## src/rtl/simon_pkg.sv

```systemverilog
// Shared SIMON 64/128 constants, state encoding and word-level helpers.
// Used by both the encrypt and decrypt engines.
package simon_pkg;

    localparam int SIMON_WORD          = 32;
    localparam int SIMON_KEY_WORDS     = 4;
    localparam int SIMON_ROUNDS_64_128 = 44;

    // Z3[j] is the j-th bit of the published z3 sequence, leftmost bit first.
    localparam logic [0:61] Z3 =
        62'b11011011101011000110010111100000010010001010011100110100001111;

    typedef enum logic [2:0] {
        S_IDLE   = 3'd0,
        S_EXPAND = 3'd1,
        S_KEYRDY = 3'd2,
        S_DEC    = 3'd3,
        S_DONE   = 3'd4
    } state_t;

    typedef logic [SIMON_WORD-1:0] word_t;

    function automatic word_t rol(input word_t v, input int unsigned s);
        return (v << s) | (v >> (SIMON_WORD - s));
    endfunction

    function automatic word_t ror(input word_t v, input int unsigned s);
        return (v >> s) | (v << (SIMON_WORD - s));
    endfunction

    function automatic word_t simon_f(input word_t v);
        return (rol(v, 1) & rol(v, 8)) ^ rol(v, 2);
    endfunction

endpackage

```

## src/rtl/simon_round_inv.sv

```systemverilog
// One SIMON inverse round, purely combinational: (x, y, k) -> (y, x ^ f(y) ^ k).
module simon_round_inv
    import simon_pkg::*;
(
    input  logic [SIMON_WORD-1:0] i_x,
    input  logic [SIMON_WORD-1:0] i_y,
    input  logic [SIMON_WORD-1:0] i_k,
    output logic [SIMON_WORD-1:0] o_x,
    output logic [SIMON_WORD-1:0] o_y
);

    assign o_x = i_y;
    assign o_y = i_x ^ simon_f(i_y) ^ i_k;

endmodule

```

## src/rtl/simon_decrypt_core.sv

```systemverilog
// Iterative SIMON 64/128 decryption, one round per clock, with an on-chip key file.
// Key expansion takes 40 cycles after key_load; each block takes 45 cycles from start to out_valid.
module simon_decrypt_core
    import simon_pkg::*;
#(
    parameter int WORD_SIZE = SIMON_WORD,
    parameter int KEY_WORDS = SIMON_KEY_WORDS,
    parameter int ROUNDS    = SIMON_ROUNDS_64_128
) (
    input  logic                           i_clk,
    input  logic                           i_reset,
    input  logic [KEY_WORDS*WORD_SIZE-1:0] i_key_in,
    input  logic                           i_key_load,
    input  logic [2*WORD_SIZE-1:0]         i_data_in,
    input  logic                           i_start,
    output logic                           o_ready,
    output logic                           o_busy,
    output logic                           o_out_valid,
    output logic [2*WORD_SIZE-1:0]         o_data_out
);

    localparam logic [5:0] LAST_IDX = 6'(ROUNDS - 1);

    state_t                 r_state;
    state_t                 w_state_nxt;
    logic [5:0]             r_idx;
    logic [WORD_SIZE-1:0]   r_x;
    logic [WORD_SIZE-1:0]   r_y;
    logic [2*WORD_SIZE-1:0] r_data_out;
    logic [WORD_SIZE-1:0]   r_kfile [ROUNDS];

    logic                   w_load;
    logic                   w_accept;
    logic [WORD_SIZE-1:0]   w_km1;
    logic [WORD_SIZE-1:0]   w_km3;
    logic [WORD_SIZE-1:0]   w_km4;
    logic [WORD_SIZE-1:0]   w_t0;
    logic [WORD_SIZE-1:0]   w_tmp;
    logic [WORD_SIZE-1:0]   w_knew;
    logic [5:0]             w_zidx;
    logic [WORD_SIZE-1:0]   w_x_nxt;
    logic [WORD_SIZE-1:0]   w_y_nxt;

    // key_load wins over start; both are ignored outside IDLE/KEYRDY
    assign w_load   = i_key_load && (r_state == S_IDLE || r_state == S_KEYRDY);
    assign w_accept = i_start && !i_key_load && (r_state == S_KEYRDY);

    assign w_km1  = r_kfile[r_idx - 6'd1];
    assign w_km3  = r_kfile[r_idx - 6'd3];
    assign w_km4  = r_kfile[r_idx - 6'd4];
    assign w_zidx = r_idx - 6'd4;
    assign w_t0   = ror(w_km1, 3) ^ w_km3;
    assign w_tmp  = w_t0 ^ ror(w_t0, 1);
    assign w_knew = ~w_km4 ^ w_tmp ^ {{(WORD_SIZE-1){1'b0}}, Z3[w_zidx]} ^ WORD_SIZE'(3);

    simon_round_inv u_round (
        .i_x (r_x),
        .i_y (r_y),
        .i_k (r_kfile[r_idx]),
        .o_x (w_x_nxt),
        .o_y (w_y_nxt)
    );

    always_ff @(posedge i_clk or posedge i_reset) begin
        if (i_reset) begin
            r_state <= S_IDLE;
        end else begin
            r_state <= w_state_nxt;
        end
    end

    always_comb begin
        w_state_nxt = r_state;
        case (r_state)
            S_IDLE:   if (w_load) w_state_nxt = S_EXPAND;
            S_EXPAND: if (r_idx == LAST_IDX) w_state_nxt = S_KEYRDY;
            S_KEYRDY: begin
                if (w_load) begin
                    w_state_nxt = S_EXPAND;
                end else if (w_accept) begin
                    w_state_nxt = S_DEC;
                end
            end
            S_DEC:    if (r_idx == 6'd0) w_state_nxt = S_DONE;
            S_DONE:   w_state_nxt = S_KEYRDY;
            default:  w_state_nxt = S_IDLE;
        endcase
    end

    always_ff @(posedge i_clk or posedge i_reset) begin
        if (i_reset) begin
            r_idx      <= '0;
            r_x        <= '0;
            r_y        <= '0;
            r_data_out <= '0;
        end else begin
            if (w_load) begin
                r_idx <= 6'd4;
            end else if (w_accept) begin
                r_idx <= LAST_IDX;
                r_x   <= i_data_in[2*WORD_SIZE-1:WORD_SIZE];
                r_y   <= i_data_in[WORD_SIZE-1:0];
            end else if (r_state == S_EXPAND) begin
                r_idx <= r_idx + 6'd1;
            end else if (r_state == S_DEC) begin
                r_x <= w_x_nxt;
                r_y <= w_y_nxt;
                // Capture on the last round so data_out is already valid during DONE
                if (r_idx == 6'd0) begin
                    r_data_out <= {w_x_nxt, w_y_nxt};
                end else begin
                    r_idx <= r_idx - 6'd1;
                end
            end
        end
    end

    // Contents are meaningless until a key has been expanded, so no reset
    always_ff @(posedge i_clk) begin
        if (w_load) begin
            for (int i = 0; i < KEY_WORDS; i++) begin
                r_kfile[i] <= i_key_in[i*WORD_SIZE +: WORD_SIZE];
            end
        end else if (r_state == S_EXPAND) begin
            r_kfile[r_idx] <= w_knew;
        end
    end

    assign o_ready     = (r_state == S_KEYRDY);
    assign o_busy      = (r_state == S_EXPAND) || (r_state == S_DEC) || (r_state == S_DONE);
    assign o_out_valid = (r_state == S_DONE);
    assign o_data_out  = r_data_out;

endmodule

```

## config.mk

```make
export PLATFORM = asap7
export DESIGN_NAME = simon_decrypt_core
export DESIGN_NICKNAME = d
export VERILOG_FILES = /design/src/rtl/simon_pkg.sv /design/src/rtl/simon_round_inv.sv /design/src/rtl/simon_decrypt_core.sv
export SDC_FILE = /design/constraint.sdc
export NUM_CORES = 2
export LEC_CHECK = 0
export BUFFER_PORTS_ARGS = -buffer_cell BUFx2_ASAP7_75t_R
export CAP_MARGIN = 10
export CELL_PAD_IN_SITES_DETAIL_PLACEMENT = 1
export CELL_PAD_IN_SITES_GLOBAL_PLACEMENT = 2
export CORE_UTILIZATION = 45
export CORNER = BC
export DETAILED_ROUTE_END_ITERATION = 10
export PLACE_DENSITY = 0.95
export RECOVER_POWER = 25
export SYNTH_ARGS = -nofsm -noshare
export SYNTH_HDL_FRONTEND = slang
export SYNTH_SLANG_ARGS = --single-unit
```

## constraint.sdc

```tcl
# times in ps, capacitances in fF
create_clock -name i_clk -period 1113 [get_ports i_clk]
set_input_delay 222.6 -clock i_clk [delete_from_list [all_inputs] [get_ports i_clk]]
set_output_delay 222.6 -clock i_clk [all_outputs]
set_load 2 [all_outputs]
```

## Word-level counts from Yosys, hierarchy flattened

Memory sizes are Yosys's and may differ from the RTL's.
Cells that the tools add are included.

| storage, ports and cells | value |
|---|---|
| latch bits | 0 |
| word-level logic and storage cells | 85 |
| RAM bits | 1408 |
| bits in read-only memories | 64 |
| output and inout port bits | 67 |
| input port bits | 196 |
| bits in registers | 137 |
| memories kept | 2 |

| operators by class | value |
|---|---|
| divide/modulo/power cells | 0 |
| multiplexer cells | 27 |
| shifts and indexed selects | 0 |
| bitwise gates (word level) | 19 |
| reductions and logical operators | 16 |
| $add $sub $neg | 4 |
| multiply operators | 0 |
| eq/ne operators | 11 |
| magnitude comparators | 1 |

Memories:

| memory | depth | bits a word | rd ports | clocked after memory_dff | wr ports | line | RTL |
|---|---|---|---|---|---|---|---|
| r_kfile | 44 | 32 | 4 | 0 | 4 | simon_decrypt_core.sv:30 | `logic [WORD_SIZE-1:0] r_kfile [ROUNDS];` |
| (no name shown) | 64 | 1 | 1 | 0 | 0 | simon_decrypt_core.sv:54 | `assign w_knew = ~w_km4 ^ w_tmp ^ {{(WORD_SIZE-1){1'b0}}, Z3[w_zidx]} ^ WORD_SIZE'(3);` |

Operator list:

| kind | number |
|---|---|
| $mux 32 | 7 |
| $xor 32x32->32 | 6 |
| $mux 6 | 6 |
| $and 32x32->32 | 1 |
| $not 32->32 | 1 |
| $or 29x32->32 | 1 |
| $or 31x32->32 | 1 |
| $or 32x1->32 | 1 |
| $or 32x2->32 | 1 |
| $or 32x8->32 | 1 |
| $reduce_or 32->1 | 1 |
| $xor 32x1->32 | 1 |
| $mux 3 | 5 |
| $pmux 3 s5 | 1 |
| $mux 1 | 8 |
| $ne 2x2->1 const B | 4 |
| $ge 7x7->1 const B | 1 |
| $not 6->7 | 1 |
| $add 6x1->6 const B | 1 |
| $eq 3x2->1 const B | 2 |
| $eq 6x6->1 const B | 1 |
| $logic_not 6->1 | 1 |
| $sub 6x1->6 const B | 1 |
| $sub 6x2->6 const B | 1 |
| other kinds (17) | 23 |

## Longest topological paths before layout

An unclocked memory read counts as a cell.

| depth | value |
|---|---|
| word-level depth | 10 |
| gate-level depth with buffers | 17 |
| depth with buffers taken out | 10 |

## Cells and area by module

A second synthesis with hierarchy kept.

| second synthesis, totals | value |
|---|---|
| cell total of the unflattened synthesis | 13875 |
| area total of the unflattened synthesis | 1583.548 um^2 |

By module, submodules not included:

| module | area an instance (um^2) | sequential area each (um^2) | cells an instance | times used |
|---|---|---|---|---|
| simon_decrypt_core | 1562.057 | 462.507 | 13715 | 1 |
| simon_round_inv | 21.491 | 0.000 | 160 | 1 |

## Worst setup path before layout

Ideal clock, no wire load.

| timing path | value |
|---|---|
| path type | reg2reg |
| from | reg r_idx[0] |
| to | mem r_kfile[28][3] (netlist name) |
| buffers on the path | 6 |
| library setup time | 15.1 ps |
| cell stages (with the launch flop) | 16 |
| slack | 732.7 ps |
| data required time | 1097.9 ps |
| clock period less this slack | 380.3 ps |
| arrival time | 365.2 ps |
| cell sequence | DFFASRHQNx1 -> INVx2 -> BUFx2 -> BUFx2 -> BUFx2 -> BUFx2 -> BUFx2 -> AOI211x1 -> AOI21x1 -> AO221x1 -> AND3x1 -> AO21x1 -> XNOR2x2 -> XNOR2x2 -> BUFx2 -> OA21x2 |

RTL lines:

| what | line | RTL |
|---|---|---|
| start: declaration | simon_decrypt_core.sv:26 | `logic [5:0] r_idx;` |
| start signal: assignment | simon_decrypt_core.sv:104 | `r_idx <= r_idx + 6'd1;` |
| start signal: assignment | simon_decrypt_core.sv:112 | `r_idx <= r_idx - 6'd1;` |
| end: declaration | simon_decrypt_core.sv:30 |  |

==> reports/metrics.yaml <==
cts:
  ctsLongestPathBuffers: 3
  hold_buffers: 0
  clock_tree_from_tritoncts: "done"
  clock_latency_ps: 92
  cts.root.buffer_cell: "BUFx16f"
  post_cts_repair_resize_count: 0
  worst_setup_hold_path_clk_slew_ps: 14
  cts_max_level: 3
  post-cts-setup-buffer-count: 0
  clock_sink_count: 1545
  tritoncts.num_buffers: 84
worst_setup_path:
  crit_type: "reg -> reg"
  critPathLaunchType: "flip-flop"
  slowest_delay_ps: 159
  slowest_cell_on_the_critical_path: "INVx1"
  critPathArrivalTime_ps: 1009
  maximum_fanout_along_the_worst_path: 127
  timing.critical_path.max_delay_family: "buffers and inverters"
  critical_path.endpoint_type: "flip-flop"
  critical_path_data_required_time_ps: 1193
  worstPathBufferInverterCount: 4
  critical_path.cell_chain: "BUFx6f, INVx1, BUFx16f, BUFx2, OA211x2, AOI21x1, AOI21x1, OA211x2, AO31x2, XNOR2x2, XNOR2x1, XNOR2x2, OA21x2"
timing:
  max_slew.worst_pin.slew_ps: 477.5
  rsz0062_at_grt: "no"
  setup-tns-final_ps: 0
  timing.final.crit_share_pct: 83.50
  finalClockSkew_ps: 13.05
  timing.final.crit_period_ps: 929.4
  achievable-frequency_mhz: 1076
  final-hold-violation-count: 0
  timing.slew.headroom_pct: -49.23
  setup_violations: 0
  fin_ws_ps: 183.6
  slew_violations: 735
grt:
  overall_global_routing_usage_pct: 16.67
  overflow: 0
  global_route_wire_length_before_repair_mm: 74.83
  grt_start_max_net_pins: 152
  first_global_vias: 111429
hold_path:
  min-delay-path-class: "reg -> reg"
logic_synthesis:
  yosys_most_used_dff: "DFFHQNx1"
  post_synth_num_cell_types: 45
  synthTopCellsByArea: "DFFHQNx1 26%, OA211x2 15%, NAND2x1 9.8%, AO21x1 9.4%, OA21x2 6.9%"
  synth_top_cell_by_area: "DFFHQNx1"
  syn_avg_cell_area_um2: 0.1150
  netlist_instances: 13737
  asyncSetResetFlopFracSynth_pct: 8.867
  syn-cell-area_mm2: 0.001579
  synth_commonest_cells: "1998 x OA211x2, 1766 x NAND2x1, 1690 x AO21x1"
  synth_top_cell_area_share_pct: 26.00
  yosysSeqAreaShare_pct: 29.29
  yosys_warnings: 1
  ys_seq_elements: 1545
  post-synth-top-count-cell: "OA211x2"
floorplanning:
  die_y_um: 61.24
  floorplan.initialDensity_pct: 45.13
  num_io_pins: 263
  die_x_um: 61.24
  dieArea_mm2: 0.003750
  core_area_mm2: 0.003500
  core.rowCount: 219
detailed_routing:
  routed-via-count: 131330
  detail_route.drc_violations: 0
  ant_nets: 0
  drt-pass1-iter-count: 6
  routed_wire_length_mm: 55.00
  drt-wirelength-per-cell_um: 4.008
  post_drt_via_cell_ratio: 9.569
  drt_iter0_markers: 3945
placed_design:
  io_buffers: 262
  placed_area_mm2: 0.001535
  place_hpwl_mm: 35.18
  place_congestion: 0.6448
  preCtsSetupSlack_ps: 370.1
layout:
  post_layout_instance_area_mm2: 0.001584
  postLayoutCoreUtil_pct: 45.25
  fin_nets: 13195
  areaGrowthSynthToFinish_pct: 0.2752
  antenna-diode-count: 0
  drive_gt1_share_pct: 37.83
run_status:
  status: "finished with violations"
  violations_in_the_final_reports: "max-capacitance violations, max-slew violations"
run:
  cap_violations: 4
## final timing paths
| check | start | end | slack, ps | cells after the start |
|---|---|---|---|---|
| worst max-delay path | r_idx[0]$_DFFE_PP0P_ | r_kfile[6][26]$_DFFE_PP_ | 184 | 13 |
| worst min-delay path | r_kfile[39][3]$_DFFE_PP_ | r_kfile[39][3]$_DFFE_PP_ | 45 | 2 |
| worst max register to register | r_idx[0]$_DFFE_PP0P_ | r_kfile[6][26]$_DFFE_PP_ | 184 | 13 |
| worst min register to register | r_kfile[39][3]$_DFFE_PP_ | r_kfile[39][3]$_DFFE_PP_ | 45 | 2 |
| max in group asynchronous | i_reset | r_y[27]$_DFFE_PP0P_ | 645 | 3 |
| min in group asynchronous | i_reset | o_data_out[0]$_DFFE_PP0P_ | 222 | 2 |
## area by class of cell
| cell class | count | area (um2) |
|---|---|---|
| fill | 23229 | 1916 |
| multi-input combinational | 9373 | 947.5 |
| sequential | 1545 | 462.5 |
| inverter | 1431 | 62.74 |
| clock buffer | 132 | 46.03 |
| timing repair buffer | 427 | 37.95 |
| tap | 659 | 19.22 |
| tie | 137 | 5.992 |
| clock inverter | 20 | 1.633 |
## metrics by stage
stage	std cells	hold WS [ps]
floorplan	13873	44.08
global placement	13565	45.04
detailed placement	13565	44.86
CTS	13717	45.54
global route	13724	46.08
finish	13724	45.46
## layer usage
layer  wire length, um  share of wire, %  global-route usage [%]  vias up
M1                   -                 -                       -    45499
M2               17570                32                   36.47    74157
M6                 136              0.25                  0.2813        2
M3               26360                48                   34.20    10478
M7                   1            0.0018                       0        -
M4                8277                15                   5.434     1134
M5                2657               4.8                   5.055       60
## worst reg2reg max path, stage delays in order, from the launching register on
cell	delay (ps)
DFFASRHQNx1	49
BUFx6f	40
INVx1	197
BUFx16f	82
BUFx2	75
OA211x2	171
AOI21x1	14
AOI21x1	11
OA211x2	31
AO31x2	27
XNOR2x2	31
XNOR2x1	19
XNOR2x2	44
OA21x2	133
## cells by family after synthesis
logic type / Yosys count / share of synthesized area, %
compound gates: 5439 / 37.12
xor+xnor: 212 / 2.168
fa+ha+maj: 1 / 0.008309
buf+inv: 2818 / 10.72
flops: 1545 / 29.29
other cells: 1 / 0.002770
simple gates: 3721 / 20.69
## registers in the layout (all words and copies together) (netlist names)
name and flops:
o_data_out 64, r_y 32, r_idx 6, r_x 32, r_state 3, r_kfile 1408
## cell usage in the layout (no fill, tap or decap), types with 13 or more instances in the layout
cell type / n
OA211x2: 1998
NAND2x1: 1766
AO21x1: 1690
INVx1: 1426
DFFHQNx1: 1408
OA21x2: 1072
AND2x2: 876
OR3x1: 519
NOR2x1: 315
AOI21x1: 303
BUFx2: 290
XNOR2x2: 144
DFFASRHQNx1: 137
TIEHIx1: 137
AOI211x1: 131
OR2x2: 114
AO221x1: 94
BUFx24: 91
BUFx3: 89
AND3x1: 71
XOR2x2: 53
BUFx6f: 52
OA33x2: 35
OR4x1: 33
AO31x2: 25
OAI21x1: 24
AO22x1: 15
XNOR2x1: 15
AO32x1: 14
OA22x2: 14
BUFx12: 14
INVx3: 13
Power is left out: the tool's default activity adds up to more than one toggle a clock period on the data nets, which glitch-free logic cannot reach.
